## src/rtl/ctrl_gen.sv

```systemverilog
// Control-stream generator: emits start/valid/stop beats on the layer control bus
// with ready backpressure, optional idle gaps between beats, and a done pulse.
module ctrl_gen #(
    parameter int CNT_W = 16,
    parameter int DLY_W = 32
) (
    input  logic             clk,
    input  logic             rst,
    input  logic             req,
    input  logic [CNT_W-1:0] total,
    input  logic [CNT_W-1:0] interval,
    input  logic [DLY_W-1:0] delay_in,
    output logic             busy,
    output logic             done,
    output logic             ctrl_start,
    output logic             ctrl_valid,
    output logic             ctrl_stop,
    output logic [DLY_W-1:0] ctrl_delay,
    input  logic             ctrl_ready,
    output logic [CNT_W-1:0] beat_idx
);

    typedef enum logic [2:0] {
        IDLE,
        START,
        RUN,
        GAP,
        DONE
    } state_t;

    state_t           state;
    state_t           state_n;
    logic [CNT_W-1:0] tot_q;
    logic [CNT_W-1:0] int_q;
    logic [CNT_W-1:0] gap_q;
    logic [CNT_W-1:0] gap_n;
    logic [CNT_W-1:0] idx_n;
    logic [DLY_W-1:0] dly_n;
    logic             load;
    logic             zero_req;
    logic             accept;
    logic             last;

    assign load     = (state == IDLE) && req && (total != '0);
    assign zero_req = (state == IDLE) && req && (total == '0);
    assign accept   = (state == RUN) && ctrl_ready;
    assign last     = (beat_idx == tot_q - 1'b1);

    always_comb begin
        state_n = state;
        gap_n   = gap_q;
        idx_n   = beat_idx;
        dly_n   = ctrl_delay;
        unique case (state)
            IDLE: begin
                idx_n = '0;
                dly_n = '0;
                if (load) begin
                    state_n = START;
                    dly_n   = delay_in;
                end
            end
            START: begin
                state_n = RUN;
                idx_n   = '0;
            end
            RUN: begin
                if (accept) begin
                    if (last) begin
                        state_n = DONE;
                    end else begin
                        idx_n = beat_idx + 1'b1;
                        if (int_q != '0) begin
                            state_n = GAP;
                            gap_n   = int_q;
                        end
                    end
                end
            end
            GAP: begin
                // Leaving on the count of one makes the gap exactly int_q cycles.
                if (gap_q == CNT_W'(1)) begin
                    state_n = RUN;
                end else begin
                    gap_n = gap_q - 1'b1;
                end
            end
            DONE: begin
                state_n = IDLE;
                idx_n   = '0;
                dly_n   = '0;
            end
            default: begin
                state_n = IDLE;
            end
        endcase
    end

    always_ff @(posedge clk) begin
        if (rst) begin
            state      <= IDLE;
            tot_q      <= '0;
            int_q      <= '0;
            gap_q      <= '0;
            busy       <= 1'b0;
            done       <= 1'b0;
            ctrl_start <= 1'b0;
            ctrl_valid <= 1'b0;
            ctrl_stop  <= 1'b0;
            ctrl_delay <= '0;
            beat_idx   <= '0;
        end else begin
            state <= state_n;
            gap_q <= gap_n;
            if (load) begin
                tot_q <= total;
                int_q <= interval;
            end
            busy       <= (state_n == START) || (state_n == RUN) || (state_n == GAP);
            done       <= (state_n == DONE) || zero_req;
            ctrl_start <= (state_n == START);
            ctrl_valid <= (state_n == RUN);
            ctrl_stop  <= (state_n == RUN) && (idx_n == tot_q - 1'b1);
            ctrl_delay <= dly_n;
            beat_idx   <= idx_n;
        end
    end

endmodule

```

## config.mk

```make
export PLATFORM = asap7
export DESIGN_NAME = ctrl_gen
export DESIGN_NICKNAME = d
export VERILOG_FILES = /design/src/rtl/ctrl_gen.sv
export SDC_FILE = /design/constraint.sdc
export NUM_CORES = 1
export LEC_CHECK = 0
export BUFFER_PORTS_ARGS = -buffer_cell BUFx2_ASAP7_75t_R
export CORE_UTILIZATION = 45
export CORNER = BC
export CTS_CLUSTER_DIAMETER = 15
export DETAILED_ROUTE_END_ITERATION = 7
export HOLD_SLACK_MARGIN = 12.0
export PLACE_DENSITY = 0.78
export SYNTH_ARGS = -nofsm -noshare
export SYNTH_HDL_FRONTEND = slang
export SYNTH_SLANG_ARGS = --single-unit
```

## constraint.sdc

```tcl
# times in ps, capacitances in fF
create_clock -name clk -period 360 [get_ports clk]
set_clock_uncertainty 15 [all_clocks]
set_input_delay 72 -clock clk [delete_from_list [all_inputs] [get_ports clk]]
set_output_delay 72 -clock clk [all_outputs]
set_load 3 [all_outputs]
```

==> results of run 1 <==
-- through the flow --
stage | util (%) | worst slack, ps | std cells | hold slack, ps
floorplan | - | -9.15 | 765 | 28.3
global placement | 53.6 | -2.06 | 1026 | 27.9
detailed placement | 53.6 | -4.86 | 1026 | 28.2
CTS | 55.5 | -1.60 | 1051 | 13.4
global route | 56.1 | -8.60 | 1066 | 12.9
finish | 56.1 | -2.96 | 1066 | 15.8
-- sequential cells by signal, indices dropped and copies added, names as in the netlist --
signal / cells
beat_idx: 16
busy: 1
ctrl_delay: 32
ctrl_start: 1
ctrl_stop: 1
ctrl_valid: 1
done: 1
gap_q: 16
int_q: 16
state: 3
tot_q: 16
-- worst max-delay path: cells and delay by family, from the launching register on --
| family | cells | cell delay, ps |
|---|---|---|
| buffers and inverters | 2 | 36 |
| flip-flops | 1 | 43 |
| AO/OA/AOI/OAI | 4 | 76 |
| AND/OR/NAND/NOR | 7 | 181 |
-- worst max-delay path by stage --
stage	from	endpoint	cells past startpoint
after CTS	tot_q[2]	ctrl_stop	12
final	tot_q[1]	ctrl_stop	13
after floorplan	tot_q[0]	ctrl_stop	14
after detailed placement	tot_q[1]	ctrl_stop	12
after global placement	tot_q[1]	ctrl_stop	12
after global routing	tot_q[1]	ctrl_stop	13
-- logic make-up after synthesis --
logic type	after synthesis	synth area share [%]
buffers and inverters	144	9.00
adder cells (fa/ha/maj)	1	0.137
AO/OA/AOI/OAI	222	26.8
XOR/XNOR	39	6.51
AND/OR/NAND/NOR	255	26.0
flip-flops	104	31.6
-- layout by cell type (no fill, tap or decap), types with 3 or more instances in the layout --
cell	n
AOI211x1	6
XOR2x2	5
OAI21x1	15
OR3x1	30
DFFHQNx1	104
NOR2x1	26
AO221x1	3
BUFx3	93
BUFx6f	11
OR5x1	7
INVx1	84
NAND2x1	58
AO21x1	41
AND4x1	21
NOR3x1	5
OA21x2	37
AO21x2	3
OR4x1	12
AND4x2	3
AND5x2	4
OR2x2	12
BUFx4	9
OA211x2	50
AO32x1	34
BUFx2	135
OAI22x1	5
AOI21x1	15
AND5x1	8
AND3x1	25
XNOR2x2	34
NAND3x1	5
AOI221x1	5
AND2x2	31
-- synth_stat cells (3+ instances only) --
library cell  count
AND2x2           32
AND3x1           26
AND4x1           22
AND5x1            8
AND5x2            4
AO21x1           42
AO221x1           3
AO32x1           34
AOI211x1          6
AOI21x1          15
AOI221x1          5
BUFx2            49
BUFx3             3
BUFx6f            7
DFFHQNx1        104
INVx1            84
NAND2x1          59
NAND3x1           5
NOR2x1           26
NOR3x1            6
OA211x2          50
OA21x2           37
OAI21x1          15
OAI22x1           5
OR2x2            12
OR3x1            30
OR4x1            12
OR5x1             7
XNOR2x2          34
XOR2x2            5
-- metal layers --
metal  up-vias  part of all wire, %  track usage, %
M1        3109                    -               -
M3         532                   46            18.3
M5           6                  2.8            2.45
M7           -                 0.31               0
M4          93                   12            3.87
M6           4                0.044               0
M2        4234                   38            22.7
-- final cells by class --
| class | count | share of cell area (%) |
|---|---|---|
| Sequential cell | 104 | 25.9 |
| Inverter | 84 | 3.14 |
| Multi-Input combinational cell | 517 | 49.2 |
| Timing Repair Buffer | 239 | 16.7 |
| Clock inverter | 7 | 1.60 |
| Clock buffer | 9 | 0.785 |
| Tap cell | 106 | 2.64 |
-- power by group --
group          switching, mW  leakage [nW]  internal, mW
Clock                  0.195          1.64        0.0891
Sequential            0.0251          16.9         0.478
Combinational          0.242          61.9         0.277
-- what timing repair did --
| item | CTS | global route |
|---|---|---|
| cloned | 0 | 0 |
| setup buffers | 9 | 0 |
| hold endpoints to repair | 0 | 15 |
| pin swaps | 9 | 11 |
| resized for setup | 10 | 1 |
| hold buffers | 0 | 15 |
| endpoints found under the setup margin | 1 | 1 |
==> impl_metrics.json, run 1 <==
{
  "core_area_sq_um": 209,
  "syn_area_per_cell_sq_um": 0.126,
  "insertion_delay_ps": 54,
  "synth_area_sq_um": 96.1,
  "place.gp.congestion": 0.598,
  "viasPerCell": 7.48,
  "yosys.area.top_type_share_pct": 31.6,
  "maxSlewViolCount": 0,
  "placed_cell_area_sq_um": 112,
  "max_freq_mhz": 2760,
  "tightest_slew_ps": 181,
  "multiInputGateArea_sq_um": 57.5,
  "r2r_cells": 13,
  "start_kind": "flop",
  "holdPathEnd": "ctrl_delay[13]",
  "powerDensity_nw_per_um2": 11200,
  "cts-htree-levels": 3,
  "rsz0062_at_grt": "true",
  "cp_max_fo": 8,
  "synth_top_area_cell": "DFFHQNx1",
  "ant_nets": 0,
  "crit-reg2reg-capture": "ctrl_stop",
  "wl_m3_um": 1050,
  "maxCapViolCount": 0,
  "syn-num-nets": 833,
  "tritoncts": "built",
  "hold_depth": 2,
  "avgRoutedWirePerCell_um": 2.14,
  "fin_nets": 1023,
  "synthCells": 765,
  "crit_top_cell": "AO21x1",
  "p_leak_nw": 80.5,
  "power_mw": 1.31,
  "grt_max_degree": 86,
  "yosysWarnings": 1,
  "hp-start": "delay_in[13]",
  "synth_area_leaders": "DFFHQNx1 32%, OA211x2 6.1%, XNOR2x2 5.7%",
  "finalSetupViolations": 1,
  "fin_crit_sh_pct": 101,
  "crit_arrival_ps": 393,
  "drive_gt1_share_pct": 46.8,
  "status": "complete, but fails checks",
  "max_slew_margin_pct": 43.5,
  "setup_tns_ps": -2.96,
  "cts_buffers": 9,
  "endpoint_kind": "flop",
  "drc": 0,
  "fill_cells": 1062,
  "hpwl_um": 1760,
  "num_rows": 53,
  "io_buffers": 120,
  "setup_ws_ps": -2.96,
  "fin_crit_ps": 363,
  "critical_path_required_ps": 390,
  "criticalPathCategory": "reg2reg",
  "die_height_um": 16.6,
  "drt-pass1-iter-count": 4,
  "ctsLongestPathBuffers": 2,
  "grt_usage_pct": 9.66,
  "cts_num_sinks": 104,
  "synth-seq-cells": 104,
  "diodes": 0,
  "finalHoldViolCount": 0,
  "first_global_vias": 7102,
  "ff_latch_area_sq_um": 30.3,
  "path_cells": "AND4x2, BUFx6f, AO21x1, AO21x1, AND5x2, AND5x2, AO211x2, BUFx6f, OR3x1, AO21x1, AND4x1, AND4x1, AND4x2",
  "clkSlewWorstSetupHoldPaths_ps": 27,
  "start_util_pct": 46.1,
  "ir_drop_mv": 3.72,
  "cp_slowest_cell": "DFFHQNx1",
  "num_io_pins": 121,
  "drt-initial-drc-count": 222,
  "rr_startpoint": "tot_q[1]",
  "synthArstFlopShare_pct": 0,
  "seq_area_frac_synth_pct": 31.6,
  "routed_wl_um": 2280,
  "regToRegSetupSlack_ps": -3,
  "grt.overflow.total": 0,
  "vias": 7978,
  "cts_root_buf": "BUFx4",
  "violations": "setup timing",
  "syn_to_final_growth_pct": 21.7,
  "synth-main-ff-cell": "DFFHQNx1",
  "grt_pass1_wl_um": 3500,
  "final_area_sq_um": 117,
  "min_path_type": "in2reg",
  "wl_m4_um": 280,
  "dieArea_sq_um": 276,
  "die_w_um": 16.6,
  "worst_path_largest_cell_delay_ps": 43,
  "synth.distinct_cells": 42,
  "drt-m2-wl_um": 874
}
Note: power is estimated with default switching activity, not from simulation.
==> run 2, diff against run 1 <==
--- a/config.mk
+++ b/config.mk
@@ -12,6 +12,7 @@
 export DETAILED_ROUTE_END_ITERATION = 7
 export HOLD_SLACK_MARGIN = 12.0
 export PLACE_DENSITY = 0.78
+export RECOVER_POWER = 50
 export SYNTH_ARGS = -nofsm -noshare
 export SYNTH_HDL_FRONTEND = slang
 export SYNTH_SLANG_ARGS = --single-unit
==> run 2 against run 1 <==
Against the previous run:
- the flow still finishes with violations (setup timing)
- sequential power hardly changed
- register-to-register slack about the same
- utilization is essentially flat
- via count shrank 1.1%
- largest cell class unchanged
- non-clock buffer count unchanged
- critical path depth unchanged
- critical endpoint unchanged
==> impl_metrics.json, run 2 (same netlist as run 1, synthesis figures left out) <==
{
  "hold_ws_ps": 15.8,
  "fin_util_pct": 56.1,
  "power_frac_comb_pct": 39.8,
  "num_io_pins": 121,
  "holdPathEnd": "ctrl_delay[13]",
  "cp_num_buf_inv": 2,
  "drc": 0,
  "clkSlewWorstSetupHoldPaths_ps": 27,
  "grtUsagem2_pct": 22.7,
  "routed_wl_um": 2280,
  "critical_path_required_ps": 389,
  "fin_crit_sh_pct": 101,
  "placed_cell_area_sq_um": 112,
  "tightest_slew_ps": 228,
  "vias": 7890,
  "regToRegSetupSlack_ps": -2,
  "io_buffers": 120,
  "criticalPathCategory": "reg2reg",
  "grt_pass1_wl_um": 3500,
  "fin_crit_ps": 362,
  "status": "complete, but fails checks",
  "worst_path_largest_cell_delay_ps": 43,
  "rsz0062_at_grt": "true",
  "grt_use_m4_pct": 3.87,
  "busiest_layer": "M2",
  "start_util_pct": 46.1,
  "hpwl_um": 1760,
  "cp_max_fo": 8,
  "grt.overflow.total": 0,
  "ir_drop_mv": 3.71,
  "drt-pass1-iter-count": 4,
  "finalHoldViolCount": 0,
  "start_kind": "flop",
  "drive_gt1_share_pct": 46.8,
  "min_path_type": "in2reg",
  "p_sw_mw": 0.462,
  "crit_top_cell": "AO21x1",
  "path_cells": "AND4x2, BUFx6f, AO21x1, AO21x1, AND5x2, AND5x2, AO211x2, BUFx6f, OR3x1, AO21x1, AND4x1, AND4x1, AND4x2",
  "cts_buffers": 9,
  "cp_slowest_cell": "DFFHQNx1",
  "cts-htree-levels": 3,
  "maxCapViolCount": 0,
  "largest-register": "ctrl_delay",
  "crit-reg2reg-capture": "ctrl_stop",
  "ant_nets": 0,
  "crit_family": "simple AND/OR/NAND/NOR gates",
  "fill_cells": 1065,
  "diodes": 0,
  "crit_arrival_ps": 392,
  "max_slew_margin_pct": 28.6,
  "fin_nets": 1023,
  "finalSetupViolations": 1,
  "final_common_cell": "BUFx2",
  "drt-initial-drc-count": 219,
  "grt_util_m3_pct": 18.3,
  "setup_ws_ps": -2.21,
  "rr_startpoint": "tot_q[1]",
  "hp-start": "delay_in[13]",
  "p_leak_nw": 80.4,
  "dieArea_sq_um": 276,
  "largest_register_ffs": 32,
  "tritoncts": "built",
  "syn_to_final_growth_pct": 21.7,
  "switching_share_pct": 35.4,
  "power.share.clock_pct": 21.7,
  "ctsLongestPathBuffers": 2,
  "pwr-share-seq_pct": 38.5,
  "layout_common_cells": "138 x BUFx2, 104 x DFFHQNx1, 90 x BUFx3",
  "maxSlewViolCount": 0,
  "grt_max_degree": 86,
  "powerDensity_nw_per_um2": 11200,
  "viasPerCell": 7.40,
  "place.gp.congestion": 0.598,
  "endpoint_kind": "flop",
  "grt_usage_pct": 9.66,
  "power_mw": 1.31,
  "intPower_mw": 0.844,
  "final_area_sq_um": 117,
  "core_area_sq_um": 209,
  "first_global_vias": 7102,
  "setup_tns_ps": -2.21,
  "die_height_um": 16.6,
  "cts_root_buf": "BUFx4",
  "insertion_delay_ps": 54,
  "num_rows": 53,
  "violations": "setup timing",
  "r2r_cells": 13,
  "avgRoutedWirePerCell_um": 2.14,
  "max_freq_mhz": 2760,
  "hold_depth": 2,
  "die_w_um": 16.6,
  "cts_num_sinks": 104
}
## run 2: changes by cell type in the layout (fill, tap and decap cells not counted)
cell,change
BUFx2,+3
BUFx3,-3
## run 2: metrics by stage
step	setup WS [ps]	instances
6_report	-2.21	1066
5_1_grt	-8.60	1066
4_1_cts	-1.60	1051
3_5_place_dp	-4.86	1026
3_3_place_gp	-2.06	1026
2_1_floorplan	-9.15	765
## run 2: final cells by class
| class | instances | area [sq um] | area share [%] |
|---|---|---|---|
| Inverter | 84 | 3.67 | 3.14 |
| Clock buffer | 9 | 0.919 | 0.785 |
| Clock inverter | 7 | 1.87 | 1.60 |
| Timing Repair Buffer | 239 | 19.5 | 16.7 |
| Tap cell | 106 | 3.09 | 2.64 |
| Multi-Input combinational cell | 517 | 57.5 | 49.2 |
| Sequential cell | 104 | 30.3 | 25.9 |
## run 2: power by group through the flow
stage	Combinational, mW	Clock (mW)	Sequential (mW)
detailed placement	0.500	0	0.520
global placement	0.497	0	0.520
global route	0.538	0.298	0.505
finish	0.520	0.284	0.503
CTS	0.513	0.286	0.503
floorplan	0.394	0	0.515
## run 2: how the worst max path moves through the flow
stage                   from         to  slack [ps]  depth (start not counted)
floorplan           tot_q[0]  ctrl_stop          -9                         14
global placement    tot_q[1]  ctrl_stop          -2                         12
detailed placement  tot_q[1]  ctrl_stop          -5                         12
CTS                 tot_q[2]  ctrl_stop          -2                         12
global route        tot_q[1]  ctrl_stop          -9                         13
finish              tot_q[1]  ctrl_stop          -2                         13
## run 2: routing by layer
metal | vias up | share of wire [%] | wire [um]
M3 | 509 | 46 | 1050
M7 | - | 0.26 | 6
M5 | 2 | 2.8 | 64
M1 | 3109 | - | -
M4 | 93 | 12 | 284
M6 | 2 | 0 | 0
M2 | 4175 | 38 | 870
## run 2: what timing repair did
item	4_1_cts	5_1_grt
hold buffers	0	15
resized for setup	10	1
endpoints found under the setup margin	1	1
setup buffers	9	0
pin swaps	9	11
hold endpoints to repair	0	15
==> run 3, diff against run 2 <==
--- a/config.mk
+++ b/config.mk
@@ -6,12 +6,13 @@
 export NUM_CORES = 1
 export LEC_CHECK = 0
 export BUFFER_PORTS_ARGS = -buffer_cell BUFx2_ASAP7_75t_R
+export CORE_ASPECT_RATIO = 0.75
 export CORE_UTILIZATION = 45
 export CORNER = BC
 export CTS_CLUSTER_DIAMETER = 15
 export DETAILED_ROUTE_END_ITERATION = 7
 export HOLD_SLACK_MARGIN = 12.0
-export PLACE_DENSITY = 0.78
+export PLACE_DENSITY = 0.69
 export RECOVER_POWER = 50
 export SYNTH_ARGS = -nofsm -noshare
 export SYNTH_HDL_FRONTEND = slang
==> run 3 against run 2 <==
Against the previous run:
- die area is 0.22% higher
- first-iteration DRC count is 13% higher
- total power is 0.32% lower
- utilization is 0.49 points lower
- via count is 2.9% higher
- sequential power hardly changed
- flip-flop and latch count stayed put
- worst setup slack worse by 6.5 ps
- fmax is 1.8% lower
- critical path type unchanged
- the run still ends with setup timing unresolved
- cell count is 1.3% lower
- final area is 0.59% lower
==> impl_metrics.json, run 3 (same netlist as run 1, synthesis figures left out) <==
{
  "num_rows": 46,
  "dieArea_sq_um": 277,
  "cts-htree-levels": 3,
  "setup_tns_ps": -8.72,
  "hold_ws_ps": 14.2,
  "finalSetupViolations": 1,
  "start_kind": "flop",
  "largest-register": "ctrl_delay",
  "largest_register_ffs": 32,
  "pwr-share-seq_pct": 38.8,
  "violations": "setup timing",
  "num_io_pins": 121,
  "layout_common_cells": "135 x BUFx2, 103 x DFFHQNx1, 97 x BUFx3",
  "insertion_delay_ps": 55,
  "vias": 8121,
  "min_path_type": "in2reg",
  "syn_to_final_growth_pct": 21.0,
  "intPower_mw": 0.837,
  "grt_usage_pct": 10.4,
  "maxSlewViolCount": 0,
  "multiInputGateArea_sq_um": 57.4,
  "first_global_vias": 6889,
  "drc": 0,
  "powerDensity_nw_per_um2": 11200,
  "ctsLongestPathBuffers": 2,
  "ir_drop_mv": 4.70,
  "highest_layer": "M6",
  "drive_gt1_share_pct": 46.6,
  "power_frac_comb_pct": 39.3,
  "start_util_pct": 45.9,
  "p_sw_mw": 0.465,
  "clkSlewWorstSetupHoldPaths_ps": 30,
  "ff_latch_area_sq_um": 30.3,
  "drt-pass1-iter-count": 4,
  "finalHoldViolCount": 0,
  "core_area_sq_um": 209,
  "max_freq_mhz": 2710,
  "fill_cells": 1121,
  "final_common_cell": "BUFx2",
  "fin_nets": 1023,
  "cp_max_fo": 5,
  "fin_crit_sh_pct": 102,
  "status": "complete, but fails checks",
  "tritoncts": "built",
  "drt-initial-drc-count": 247,
  "tightest_slew_ps": 264,
  "p_leak_nw": 80.2,
  "grt.overflow.total": 0,
  "fin_crit_ps": 369,
  "criticalPathCategory": "reg2reg",
  "wl_m4_um": 389,
  "rsz0062_at_grt": "true",
  "crit_arrival_ps": 398,
  "wl_m3_um": 958,
  "power.share.clock_pct": 21.9,
  "switching_share_pct": 35.7,
  "cts_num_sinks": 104,
  "die_w_um": 18.9,
  "endpoint_kind": "flop",
  "place.gp.congestion": 0.623,
  "critical_path_required_ps": 389,
  "ant_nets": 0,
  "max_slew_margin_pct": 17.5,
  "diodes": 0,
  "drt-m2-wl_um": 1010,
  "setup_ws_ps": -8.72,
  "grt_max_degree": 86,
  "cts_buffers": 9,
  "maxCapViolCount": 0,
  "fin_util_pct": 55.6,
  "die_height_um": 14.7,
  "io_buffers": 120,
  "routed_wl_um": 2400,
  "avgRoutedWirePerCell_um": 2.29,
  "cts_root_buf": "BUFx4",
  "grt_pass1_wl_um": 3610,
  "viasPerCell": 7.72,
  "hpwl_um": 1850
}
-- run 3: cell types whose count changed in the layout (fill, tap and decap cells not counted), moves of 2 or more --
cell    delta
AND4x1     +2
BUFx3      +7
BUFx6f     -5
INVx6      -2
BUFx2      -3
-- run 3: worst max-delay path, stage by stage, from the launching register on --
cell      delay [ps]
DFFHQNx1          48
BUFx3             17
AND5x2            34
BUFx6f            17
AO21x1            15
AOI21x1            7
OR5x1             36
OR5x1             31
NOR3x1            20
OA21x2            22
OA31x2            20
XNOR2x2           21
AND5x1            31
AND4x2            24
-- run 3: final cells by class --
class,count,share of cell area [%]
Tap cell,92,2.31
Clock buffer,9,0.790
Clock inverter,7,1.77
Sequential cell,104,26.1
Multi-Input combinational cell,518,49.4
Inverter,84,3.16
Timing Repair Buffer,238,16.5
-- run 3: per-layer routing --
layer  vias up  GRT usage [%]
M1        3113              -
M2        4359           26.5
M3         588           17.3
M4          59           5.48
M5           2           1.72
M6           0              0
M7           -              0
-- run 3: path summary, 6_finish.rpt --
check,start,to,slack (ps),cells past startpoint
hold reg to reg,ctrl_delay[6],ctrl_delay[6],29,2
hold / removal,delay_in[20],ctrl_delay[20],14,2
setup / recovery,tot_q[3],ctrl_stop,-9,13
setup reg to reg,tot_q[3],ctrl_stop,-9,13
-- run 3: per-stage QoR --
stage                     setup slack [ps]  area [sq um]  power [mW]  std cells
after floorplan                      -9.15          96.2       0.909        765
after global placement               -5.75           112        1.02       1019
after global routing                 -18.3           116        1.33       1052
after detailed placement             -9.43           112        1.02       1019
after CTS                            -7.86           116        1.30       1041
final                                -8.72           116        1.30       1052
-- run 3: power by group through the flow --
stage	logic, mW	clock network (mW)	registers [mW]
after global routing	0.530	0.298	0.507
final	0.511	0.286	0.505
after detailed placement	0.500	0	0.521
after global placement	0.498	0	0.521
after floorplan	0.394	0	0.515
after CTS	0.505	0.288	0.505
-- run 3: repair_timing --
| item | 4_1_cts | 5_1_grt |
|---|---|---|
| hold buffers | 0 | 11 |
| hold endpoints to repair | 0 | 11 |
| setup buffers | 5 | 0 |
| resized for setup | 6 | 0 |
| endpoints found under the setup margin | 1 | 1 |
| pin swaps | 14 | 2 |
| gates cloned | 1 | 0 |
